[src/rtl/dcache_line_controller.sv]
// Control FSM for the 2-way, write-back, write-allocate LC-3b data cache.
// Decodes Mealy strobes for the line datapath and the physical-memory port.
// It also keeps saturating hit and miss counters.
module dcache_line_controller #(
    parameter int CNT_WIDTH = 16
) (
    input  logic                 clk,
    input  logic                 rst_n,
    input  logic                 mem_read,
    input  logic                 mem_write,
    input  logic [1:0]           mem_byte_enable,
    input  logic                 hit0,
    input  logic                 hit1,
    input  logic                 dirty0,
    input  logic                 dirty1,
    input  logic                 valid0,
    input  logic                 valid1,
    input  logic                 lru,
    input  logic                 pmem_resp,
    input  logic                 perf_clear,
    output logic                 mem_resp,
    output logic [1:0]           load_data,
    output logic [1:0]           load_tag,
    output logic [1:0]           set_valid,
    output logic [1:0]           set_dirty,
    output logic [1:0]           clear_dirty,
    output logic                 load_lru,
    output logic                 lru_in,
    output logic                 insert_enable,
    output logic                 data_in_sel,
    output logic                 pmem_addr_sel,
    output logic                 pmem_read,
    output logic                 pmem_write,
    output logic [CNT_WIDTH-1:0] hit_count,
    output logic [CNT_WIDTH-1:0] miss_count
);

    typedef enum logic [1:0] {IDLE, WRITEBACK, ALLOCATE} state_t;

    state_t state;
    state_t next_state;
    logic   victim;
    logic   req;
    logic   hit;
    logic   hit_way;
    logic   victim_dirty;
    logic   hit_event;
    logic   miss_event;
    logic   unused_byte_mask;

    // Saturating increment: the counter sticks at all ones.
    function automatic logic [CNT_WIDTH-1:0] sat_inc(input logic [CNT_WIDTH-1:0] value);
        if (&value)
            return value;
        return value + {{(CNT_WIDTH-1){1'b0}}, 1'b1};
    endfunction

    // The byte mask is consumed by the merge unit in the datapath, not here.
    assign unused_byte_mask = ^mem_byte_enable;

    // A simultaneous read and write is handled as a write; way 0 wins a double hit.
    assign req          = mem_read | mem_write;
    assign hit          = hit0 | hit1;
    assign hit_way      = ~hit0;
    assign victim_dirty = lru ? (valid1 & dirty1) : (valid0 & dirty0);
    assign hit_event    = (state == IDLE) && req && hit;
    assign miss_event   = (state == IDLE) && req && !hit;

    // State register and victim latch; reset returns to IDLE at once.
    always_ff @(posedge clk or negedge rst_n) begin
        if (!rst_n) begin
            state  <= IDLE;
            victim <= 1'b0;
        end else begin
            state <= next_state;
            if (miss_event)
                victim <= lru;
        end
    end

    // Next-state logic: a miss walks through an optional writeback, then the fill.
    always_comb begin
        next_state = state;
        unique case (state)
            IDLE: begin
                if (miss_event)
                    next_state = victim_dirty ? WRITEBACK : ALLOCATE;
            end
            WRITEBACK: begin
                if (pmem_resp)
                    next_state = ALLOCATE;
            end
            ALLOCATE: begin
                if (pmem_resp)
                    next_state = IDLE;
            end
            default: next_state = IDLE;
        endcase
    end

    // Mealy output decode; miss-phase strobes target the latched victim only.
    always_comb begin
        mem_resp      = 1'b0;
        load_data     = 2'b00;
        load_tag      = 2'b00;
        set_valid     = 2'b00;
        set_dirty     = 2'b00;
        clear_dirty   = 2'b00;
        load_lru      = 1'b0;
        lru_in        = 1'b0;
        insert_enable = 1'b0;
        data_in_sel   = 1'b0;
        pmem_addr_sel = 1'b0;
        pmem_read     = 1'b0;
        pmem_write    = 1'b0;
        unique case (state)
            IDLE: begin
                if (hit_event) begin
                    mem_resp = 1'b1;
                    load_lru = 1'b1;
                    lru_in   = ~hit_way;
                    if (mem_write) begin
                        load_data[hit_way] = 1'b1;
                        set_dirty[hit_way] = 1'b1;
                        insert_enable      = 1'b1;
                    end
                end
            end
            WRITEBACK: begin
                pmem_write    = 1'b1;
                pmem_addr_sel = 1'b1;
            end
            ALLOCATE: begin
                pmem_read = 1'b1;
                if (pmem_resp) begin
                    load_data[victim]   = 1'b1;
                    load_tag[victim]    = 1'b1;
                    set_valid[victim]   = 1'b1;
                    clear_dirty[victim] = 1'b1;
                    data_in_sel         = 1'b1;
                end
            end
            default: ;
        endcase
    end

    // Performance counters; perf_clear overrides any increment.
    always_ff @(posedge clk or negedge rst_n) begin
        if (!rst_n) begin
            hit_count  <= '0;
            miss_count <= '0;
        end else if (perf_clear) begin
            hit_count  <= '0;
            miss_count <= '0;
        end else begin
            if (hit_event)
                hit_count <= sat_inc(hit_count);
            if (miss_event)
                miss_count <= sat_inc(miss_count);
        end
    end

endmodule

[config.mk]
export PLATFORM = ihp-sg13g2
export DESIGN_NAME = dcache_line_controller
export DESIGN_NICKNAME = d
export VERILOG_FILES = /design/src/rtl/dcache_line_controller.sv
export SDC_FILE = /design/constraint.sdc
export NUM_CORES = 1
export LEC_CHECK = 0
export BUFFER_PORTS_ARGS = -buffer_cell sg13g2_buf_2
export CAP_MARGIN = 20
export CORE_UTILIZATION = 45
export CTS_CLUSTER_DIAMETER = 60
export DETAILED_ROUTE_END_ITERATION = 10
export GPL_TIMING_DRIVEN = 0
export HOLD_SLACK_MARGIN = 0.15
export PLACE_DENSITY = 0.8
export SYNTH_ARGS = -nofsm -noshare
export SYNTH_HDL_FRONTEND = slang
export SYNTH_SLANG_ARGS = --single-unit
[constraint.sdc]
create_clock -name clk -period 2.7 [get_ports clk]
set_input_delay 0.675 -clock clk [delete_from_list [all_inputs] [get_ports clk]]
set_output_delay 0.675 -clock clk [all_outputs]
set_load 0.1 [all_outputs]
==> results of run 1 <==
metal layers:
metal	vias up	share of wire [%]	track usage (%)
Metal3	36	46	10.7
Metal5	-	0.027	0
Metal1	963	-	-
Metal4	2	2.0	0
Metal2	807	52	17.2
worst register-to-register path: stages, from the launching register on:
cell	delay, ns
dfrbpq_1	0.21
nor2_1	0.16
nand3_1	0.10
buf_2	0.10
buf_1	0.15
nor3_2	0.21
nand3_1	0.13
a221oi_1	0.16
registers in the layout, indices dropped and copies added (netlist names):
name        cells
victim          1
miss_count     16
hit_count      16
state           2
placed cells by master (no fill, tap or decap), drive strengths merged, types with 8 or more instances in the layout:
cell type,count
nand2,13
nor2,23
dfrbpq,35
xnor2,9
and2,8
nor4,9
nor2b,13
nor3,18
inv,11
nand3,12
a21oi,15
buf,93
stage by stage:
step / std cells / worst slack [ns] / TNS, ns / power, mW / hold WS [ns]
global placement: 279 / 0.569 / 0 / 1.15 / 0.304
floorplan: 218 / -0.136 / -0.136 / 1.07 / 0.297
detailed placement: 289 / 0.539 / 0 / 1.15 / 0.308
finish: 303 / 0.537 / 0 / 1.40 / 0.322
global route: 303 / 0.451 / 0 / 1.45 / 0.338
CTS: 303 / 0.536 / 0 / 1.41 / 0.318
kinds of logic (layout without fill, tap and decap cells):
group                  Yosys count  after routing  synth area share (%)
AO/OA/AOI/OAI                   25             25                  6.92
XOR/XNOR                         9              9                  3.72
buffers and inverters           19            104                  3.72
flip-flops                      35             35                  48.8
multiplexers                     7              7                  3.62
AND/OR/NAND/NOR                123            123                  33.2
how the worst max path moves through the flow:
stage                     startpoint            to
after floorplan            mem_write  load_data[1]
after global placement     mem_write  load_data[1]
after detailed placement   mem_write  load_data[1]
after CTS                  mem_write  load_data[1]
after global routing       mem_write  load_data[1]
final                      mem_write  load_data[1]
report_power, final:
| part | switching (mW) | internal (mW) |
|---|---|---|
| clock | 0.128 | 0.128 |
| sequential | 0.0158 | 0.733 |
| combinational | 0.309 | 0.0857 |
| total | 0.453 | 0.946 |
layout make-up:
cell class	count	area, sq um	area share, %
sequential	35	1710	39.6
multi-input combinational	164	1700	39.3
timing repair buffer	71	626	14.5
clock buffer	9	131	3.02
buffer	13	98.0	2.26
inverter	6	32.7	0.754
clock inverter	5	27.2	0.629
==> metrics.md, run 1 <==
| Metric | Value |
|---|---|
| # nets final | `315` |
| WL Metal3 | `3360 um` |
| Antenna violations before repair | `0` |
| RePlAce Congestion | `0.552` |
| Post-Route Skew | `0.00351 ns` |
| Tmin final | `2.16 ns` |
| Syn avg cell area | `16.1 sq um` |
| IO Pins | `65` |
| GRT Util Overall | `6.77%` |
| Post-synth top cells | `dfrbpq_1, nor2_1, nor3_1` |
| Routed vias/inst | `5.97` |
| Max-slew headroom | `86.6%` |
| Die area | `15,200 sq um` |
| Clock Sinks | `35` |
| DRT Metal2 WL | `3870 um` |
| Vias | `1,808` |
| Synth top area share | `48.8%` |
| Syn Inst Count | `218` |
| Setup crit end kind | `output pin` |
| Tcrit/Tclk final | `80.1%` |
| Die X-Extent | `123 um` |
| Worst-path clk slew | `0.04 ns` |
| Antenna Violating Nets Remaining | `0` |
| Final Cell Area | `4330 sq um` |
| Seq/Total Area, Yosys | `48.8%` |
| Critical Path Max Stage Delay | `0.21 ns` |
| Routed wl Metal4 | `147 um` |
| First-pass GRT wire length | `11,700 um` |
| Core footprint | `7640 sq um` |
| Largest net degree at the start of global routing | `9` |
| Starting Density | `46.0%` |
| DRC | `0` |
| Hold Path Cell Cnt | `2` |
| DR iter-0 viols | `113` |
| Number of global-route vias before repair | `1,829` |
| Initial DRT Pass Iterations | `4` |
| Final hold vios | `0` |
| Hold Path Sink | `hit_count[15]` |
| WP depth | `7` |
| Fmax | `462 MHz` |
| Synth top area cells | `dfrbpq_1, nor2_1, nor3_1` |
| Clk buf depth | `2` |
| Slew Limit Fails | `0` |
| Die height | `123 um` |
| Drt wl/cell | `24.3 um` |
| DRT Wirelength | `7380 um` |
| Layout cell share with drive strength beyond 1 | `28.7%` |
| Tap Cells | `0` |
| Worst Min Path Start | `hit_count[15]` |
| Post-CTS Setup Inserts | `0` |
| # hold bufs at CTS | `0` |
| Reg2Reg Depth | `7` |
| Power Density | `323 nW/um^2` |
| RSZ-0062 raised after global routing | `no` |
| Synth cell types | `28` |
| Root buffer cell | `buf_4` |
| Critical Path Start Type | `input pin` |
| Ys flop type | `dfrbpq_1` |
| Reg2reg start | `state[0]` |
| WP data required | `2.03 ns` |
| Kind of cell adding the most delay to the critical path | `simple AND/OR/NAND/NOR gates` |
| Max-fanout violation count | `0` |
| WP data arrival | `1.49 ns` |
| Syn Nets | `233` |
| Diode count | `0` |
| Htree depth | `3` |
| TritonCTS buffer count | `9` |
| Critical path class | `input pin to output pin` |
| Setup violations, final | `0` |
| Post-Syn Area | `3510 sq um` |
| Post-DP Area | `4170 sq um` |
| DPL Wire Length | `5800 um` |
| Fill cells | `434` |
| Worst VDD drop | `3010 uV` |
| RR Endpoint | `miss_count[13]` |
| Slew @ Worst Pin | `0.336 ns` |
| R2R Setup Slk | `1.35 ns` |
| Status | `completed` |
| CTS tree | `built` |
| Layout area overhead | `23.2%` |
| Gr ovfl total | `0` |
| Post-CTS Resized | `0` |
| Slowest CP cell | `nor3_2` |
| PortBufs | `61` |
| CP max FO | `6` |
| Cell taking the most area after synthesis | `dfrbpq_1` |
| MaxCap Viol Count | `0` |
| FP Rows | `23` |
| Count leader, synth | `dfrbpq_1` |
| Worst-Skew Late Latency | `0.22 ns` |
| Util after Layout | `56.7%` |
| Ys Warns | `1` |
| FF+latch count, synth | `35` |
| Worst Hold Class | `flip-flop to flip-flop` |
| Worst path cell trace | `buf_2, nor2_2, nor3_2, nand2_2, nor2_2, or2_2, buf_2` |
| Critical path buffers and inverters | `2` |
| Leakage power | `226 nW` |
(Power assumes the default switching activity.)
==> run 2: changes to the inputs <==
--- a/config.mk
+++ b/config.mk
@@ -5,6 +5,7 @@
 export SDC_FILE = /design/constraint.sdc
 export NUM_CORES = 1
 export LEC_CHECK = 0
+export ABC_AREA = 1
 export BUFFER_PORTS_ARGS = -buffer_cell sg13g2_buf_2
 export CAP_MARGIN = 20
 export CORE_UTILIZATION = 45
@@ -12,7 +13,7 @@
 export DETAILED_ROUTE_END_ITERATION = 10
 export GPL_TIMING_DRIVEN = 0
 export HOLD_SLACK_MARGIN = 0.15
-export PLACE_DENSITY = 0.8
+export PLACE_DENSITY = 0.79
 export SYNTH_ARGS = -nofsm -noshare
 export SYNTH_HDL_FRONTEND = slang
 export SYNTH_SLANG_ARGS = --single-unit
==> constraint.sdc (replaced) <==
create_clock -name clk -period 2.2 [get_ports clk]
set_input_delay 0.55 -clock clk [delete_from_list [all_inputs] [get_ports clk]]
set_output_delay 0.55 -clock clk [all_outputs]
set_load 0.1 [all_outputs]
==> run 2 against run 1 <==
Effect of this change:
- synthesized area up 9.5%
- synthesized cell count up 27%
- combinational power up 43%
- critical path depth unchanged
- non-clock buffer count up 22
- global-route usage up 0.99 points
- setup slack worse by 0.45 ns
- die area up 6.8%
- utilization up 0.91 points
- clock skew up 0.0051 ns
==> metrics.md, run 2 <==
| Metric | Value |
|---|---|
| Status | `completed` |
| Worst Hold Class | `flip-flop to flip-flop` |
| PortBufs | `61 (unchanged)` |
| Max-slew headroom | `78.4% (-8.2 points)` |
| Post-Route Skew | `0.00857 ns (+0.00506 ns)` |
| GRT Util Overall | `7.77% (+0.99 points)` |
| Worst-Skew Late Latency | `0.23 ns (about the same)` |
| First-pass GRT wire length | `13,800 um (+18%)` |
| DR iter-0 viols | `185 (+64%)` |
| Vias | `2,221 (+23%)` |
| Syn Inst Count | `277 (+27%)` |
| Initial DRT Pass Iterations | `4 (unchanged)` |
| # nets final | `391 (+24%)` |
| Die area | `16,200 sq um (+6.8%)` |
| Critical path buffers and inverters | `5 (+3)` |
| Antenna Violating Nets Remaining | `0 (unchanged)` |
| Diode count | `0 (unchanged)` |
| Layout area overhead | `25.2%` |
| Setup violations, final | `0 (unchanged)` |
| Antenna violations before repair | `0 (unchanged)` |
| RSZ-0062 raised after global routing | `no` |
| Syn Nets | `292 (+25%)` |
| DP Worst Slack | `-0.0447 ns (-0.583 ns)` |
| Worst-path clk slew | `0.04 ns (about the same)` |
| Syn avg cell area | `13.9 sq um (-14%)` |
| Largest net degree at the start of global routing | `9 (unchanged)` |
| Count leader, synth | `nand2_1` |
| Slew @ Worst Pin | `0.541 ns (+0.205 ns)` |
| DRC | `0 (unchanged)` |
| Tmin final | `2.12 ns` |
| Layout cell share with drive strength beyond 1 | `27.3% (-1.4 points)` |
| Root buffer cell | `buf_4` |
| Largest regs | `hit_count (16), miss_count (16), state (2)` |
| Seq/Total Area, Yosys | `44.6% (-4.2 points)` |
| # hold bufs at CTS | `0 (unchanged)` |
| Ys flop type | `dfrbpq_1` |
| Kind of cell adding the most delay to the critical path | `buffers and inverters` |
| FP Rows | `24 (+4.3%)` |
| DPL Wire Length | `7060 um (+22%)` |
| Drt wl/cell | `23.6 um (-3.0%)` |
| Worst path cell trace | `buf_2, o21ai_1, a21oi_2, buf_2, buf_1, buf_1, buf_2` |
| Number of global-route vias before repair | `2,099 (+15%)` |
| Gr ovfl total | `0 (unchanged)` |
| WP data arrival | `1.57 ns (+0.08 ns)` |
| RePlAce Congestion | `0.482 (-13%)` |
| CP max FO | `8 (+2)` |
| Leakage power | `246 nW (+9.1%)` |
| Htree depth | `3 (unchanged)` |
| Slew Limit Fails | `0 (unchanged)` |
| MaxCap Viol Count | `0 (unchanged)` |
| Ys Warns | `1 (unchanged)` |
| Slowest CP cell | `buf_2` |
| CTS tree | `built` |
| Die X-Extent | `127 um (+3.3%)` |
| Synth top area cells | `dfrbpq_1, nand2_1, nand3_1` |
| Critical Path Max Stage Delay | `0.21 ns (about the same)` |
| Post-Syn Area | `3850 sq um (+9.5%)` |
| WP data required | `1.65 ns (-0.38 ns)` |
| Critical Path Start Type | `input pin` |
| Most common cell after layout, fill and taps aside | `buf_2` |
| Most used cell along the critical path | `buf_2` |
| Routed vias/inst | `5.83 (-2.3%)` |
| Tcrit/Tclk final | `96.3%` |
| Die height | `127 um (+3.3%)` |
| IO Pins | `65 (unchanged)` |
| Clk buf depth | `2 (unchanged)` |
| DRT Wirelength | `9000 um (+22%)` |
| Worst VDD drop | `2200 uV (-27%)` |
| Most frequent cells in the layout | `buf_2, nand2_1, buf_1` |
| Setup ws final | `0.0824 ns (-0.455 ns)` |
| Cell taking the most area after synthesis | `dfrbpq_1` |
| Max-fanout violation count | `0 (unchanged)` |
| Setup crit end kind | `output pin` |
| Final Total Pwr | `1.82 mW (+30%)` |
| Starting Density | `46.0% (about the same)` |
| Final hold vios | `0 (unchanged)` |
| Fill cells | `467 (+7.6%)` |
| Synth top area share | `44.6% (-4.2 points)` |
| Core footprint | `8360 sq um (+9.5%)` |
| Tap Cells | `0 (unchanged)` |
| Clock Sinks | `35 (unchanged)` |
| Synth cell types | `22 (-21%)` |
| Critical path class | `input pin to output pin` |
| FF+latch count, synth | `35 (unchanged)` |
| TritonCTS buffer count | `9 (unchanged)` |
| Fmax | `472 MHz` |
| Post-synth top cells | `nand2_1, dfrbpq_1, inv_1` |
| Power Density | `378 nW/um^2 (+17%)` |
-- run 2: worst min-delay path, stage by stage, from the launching register on --
cell,delay (ns)
dfrbpq_1,0.19
nand3_1,0.05
nand2_1,0.04
-- run 2: cell type report --
cell class / instances / area (sq um) / share of cell area (%)
clock inverter: 5 / 27.2 / 0.565
inverter: 35 / 198 / 4.11
multi-input combinational: 189 / 1800 / 37.4
timing repair buffer: 88 / 755 / 15.7
sequential: 35 / 1720 / 35.6
clock buffer: 11 / 145 / 3.01
buffer: 18 / 172 / 3.58
-- run 2: cell families after synthesis --
kind of cell	Yosys count	share of synthesized area [%]
compound gates	23	5.66
xor+xnor	13	4.91
flops	35	44.6
simple gates	153	35.6
buf+inv	53	9.29
-- run 2: per-layer routing --
layer,up-vias,global-route usage [%],wire length [um]
Metal1,1140,-,-
Metal5,-,0,0
Metal2,984,21.3,5010
Metal3,97,10.9,3550
Metal4,0,0.177,435
-- run 2: stage by stage --
stage | std cells | utilization [%] | instance area, sq um | setup TNS [ns] | hold WS, ns
finish | 381 | 57.6 | 4820 | 0 | 0.313
global route | 381 | 57.6 | 4820 | 0 | 0.333
detailed placement | 355 | 54.5 | 4560 | -0.280 | 0.296
floorplan | 277 | - | 3880 | -1.39 | 0.311
global placement | 338 | 53.1 | 4440 | 0 | 0.293
CTS | 373 | 56.8 | 4750 | 0 | 0.318
-- run 2: where the power goes --
part | internal (mW) | total [mW] | switching, mW
clock | 0.167 | 0.332 | 0.165
combinational | 0.123 | 0.563 | 0.441
sequential | 0.905 | 0.927 | 0.0224
-- run 2: repair_timing --
item | 4_1_cts | 5_1_grt
gates resized for setup | 1 | 2
endpoints found under the setup margin | 11 | 19
pin swaps | 2 | 8
setup buffers | 2 | 8
-- run 2: final timing paths --
path                                    from           end  slack [ns]  cells after the start
worst max-delay path               mem_write      mem_resp        0.08                      7
worst min-delay path            hit_count[3]  hit_count[3]        0.31                      2
worst max register to register  hit_count[0]  hit_count[5]        0.14                     12
worst min register to register  hit_count[3]  hit_count[3]        0.31                      2
max in group asynchronous              rst_n  hit_count[4]        1.12                      3
min in group asynchronous              rst_n  hit_count[9]        0.51                      1
==> run 3: changes to the inputs <==
--- a/config.mk
+++ b/config.mk
@@ -9,6 +9,7 @@
 export BUFFER_PORTS_ARGS = -buffer_cell sg13g2_buf_2
 export CAP_MARGIN = 20
 export CORE_UTILIZATION = 45
+export CTS_BUF_LIST = sg13g2_buf_8
 export CTS_CLUSTER_DIAMETER = 60
 export DETAILED_ROUTE_END_ITERATION = 10
 export GPL_TIMING_DRIVEN = 0
==> run 3 against run 2 <==
Effect of this change:
- sequential share of layout area fell by 0.56 points
- critical path depth stayed put
- non-clock buffer count unchanged
- clock skew shrank 0.0022 ns
- first-iteration DRC count is 7.6% lower
==> metrics.md, run 3 (synthesized netlist as in run 2, its figures left out) <==
| Metric | Value |
|---|---|
| DRT Wirelength | `8820 um (-1.9%)` |
| DR iter-0 viols | `171 (-7.6%)` |
| Diode count | `0 (unchanged)` |
| Post-Route Skew | `0.00638 ns (-0.00219 ns)` |
| Setup violations, final | `0 (unchanged)` |
| Largest regs | `hit_count (16), miss_count (16), state (2)` |
| Core footprint | `8360 sq um (unchanged)` |
| Tmin final | `2.10 ns (-0.0212 ns)` |
| Fmax | `477 MHz (+1.0%)` |
| DPL Wire Length | `7060 um (unchanged)` |
| IO Pins | `65 (unchanged)` |
| Largest net degree at the start of global routing | `9 (unchanged)` |
| Final Total Pwr | `1.99 mW (+9.1%)` |
| MaxCap Viol Count | `0 (unchanged)` |
| RSZ-0062 raised after global routing | `no` |
| Worst Hold Class | `flip-flop to flip-flop` |
| Setup TNS | `0 ns (unchanged)` |
| Drt wl/cell | `23.2 um (-1.9%)` |
| Non-filler instance count after layout | `381 (unchanged)` |
| WP data required | `1.65 ns (about the same)` |
| Most frequent cells in the layout | `buf_2, nand2_1, inv_1` |
| Clock Sinks | `35 (unchanged)` |
| Antenna violations before repair | `0 (unchanged)` |
| Die height | `127 um (unchanged)` |
| Initial DRT Pass Iterations | `4 (unchanged)` |
| Leakage power | `244 nW (-0.85%)` |
| Max-fanout violation count | `0 (unchanged)` |
| Critical Path Start Type | `input pin` |
| Vias | `2,190 (-1.4%)` |
| Worst-path clk slew | `0.03 ns (about the same)` |
| First-pass GRT wire length | `13,700 um (-0.26%)` |
| Max-slew headroom | `78.0% (-0.45 points)` |
| # nets final | `391 (unchanged)` |
| Slew @ Worst Pin | `0.552 ns (+0.0112 ns)` |
| Routed vias/inst | `5.75 (-1.4%)` |
| Setup crit end kind | `output pin` |
| Root buffer cell | `buf_8` |
| Fill cells | `464 (-0.64%)` |
| Htree depth | `3 (unchanged)` |
| Tap Cells | `0 (unchanged)` |
| Worst-Skew Late Latency | `0.17 ns (-0.06 ns)` |
| Layout cell share with drive strength beyond 1 | `27.0% (-0.26 points)` |
| Placed cells | `355 (unchanged)` |
| Final hold vios | `0 (unchanged)` |
| Worst VDD drop | `4760 uV (+120%)` |
| Critical path class | `input pin to output pin` |
| Die X-Extent | `127 um (unchanged)` |
| RePlAce Congestion | `0.482 (unchanged)` |
| Starting Density | `46.0% (unchanged)` |
| Fin Hold WS | `0.309 ns (-0.00438 ns)` |
| Most common cell after layout, fill and taps aside | `buf_2` |
| Clk buf depth | `2 (unchanged)` |
| Power Density | `406 nW/um^2 (+7.4%)` |
| Tcrit/Tclk final | `95.3% (-0.96 points)` |
| Die area | `16,200 sq um (unchanged)` |
| Gr ovfl total | `0 (unchanged)` |
| CP max FO | `8 (unchanged)` |
| TritonCTS buffer count | `9 (unchanged)` |
| DRC | `0 (unchanged)` |
| GRT Util Overall | `7.67% (-0.10 points)` |
| FP Rows | `24 (unchanged)` |
| Number of global-route vias before repair | `2,105 (+0.29%)` |
| WP data arrival | `1.55 ns (-0.02 ns)` |
| CTS tree | `built` |
| Slew Limit Fails | `0 (unchanged)` |
| PortBufs | `61 (unchanged)` |
| Antenna Violating Nets Remaining | `0 (unchanged)` |
| # hold bufs at CTS | `0 (unchanged)` |
| Layout area overhead | `27.2%` |
| Status | `completed` |
run 3: cell count changes in the layout (fill, tap and decap cells not counted):
cell / previous run / this run
buf_2: 69 / 68
inv_1: 36 / 38
buf_8: 2 / 11
buf_1: 37 / 36
buf_4: 9 / 0
run 3: timing repair:
action                     4_1_cts  5_1_grt
pin swaps                        2        8
cloned                           0        0
setup endpoints to repair       10       19
gates resized for setup          1        1
setup buffers                    2        8
run 3: final timing paths:
path | from | endpoint | slack [ns] | depth (start not counted)
setup / recovery | mem_write | mem_resp | 0.10 | 7
hold / removal | hit_count[3] | hit_count[3] | 0.31 | 2
setup reg to reg | hit_count[0] | hit_count[5] | 0.16 | 12
hold reg to reg | hit_count[3] | hit_count[3] | 0.31 | 2
max in group asynchronous | rst_n | hit_count[8] | 1.06 | 3
min in group asynchronous | rst_n | hit_count[9] | 0.57 | 1
run 3: per-stage QoR:
stage	utilization (%)	cell area (sq um)	setup WS, ns
floorplan	-	3880	-0.269
global placement	53.1	4440	0.0685
detailed placement	54.5	4560	-0.0447
CTS	57.8	4830	0.0629
global route	58.5	4890	0.00230
finish	58.5	4890	0.104
run 3: power by group:
group	internal [mW]	switching, mW
clock	0.309	0.187
combinational	0.122	0.439
sequential	0.908	0.0222
run 3: layer usage:
layer | up-vias | wire (um) | global-route usage [%]
Metal2 | 950 | 4730 | 20.8
Metal5 | - | 0 | 0
Metal4 | 0 | 608 | 0.265
Metal1 | 1146 | - | -
Metal3 | 94 | 3480 | 10.9
run 3: area by class of cell:
| cell class | count | area, sq um | area share (%) |
|---|---|---|---|
| Clock inverter | 7 | 38.1 | 0.779 |
| Inverter | 35 | 198 | 4.04 |
| Timing Repair Buffer | 88 | 753 | 15.4 |
| Buffer | 18 | 172 | 3.52 |
| Sequential cell | 35 | 1720 | 35.1 |
| Clock buffer | 9 | 212 | 4.34 |
| Multi-Input combinational cell | 189 | 1800 | 36.8 |
run 3: worst max-delay path, stage by stage:
cell	delay [ns]
buf_2	0.07
o21ai_1	0.12
a21oi_2	0.17
buf_2	0.14
buf_1	0.18
buf_1	0.11
buf_2	0.21
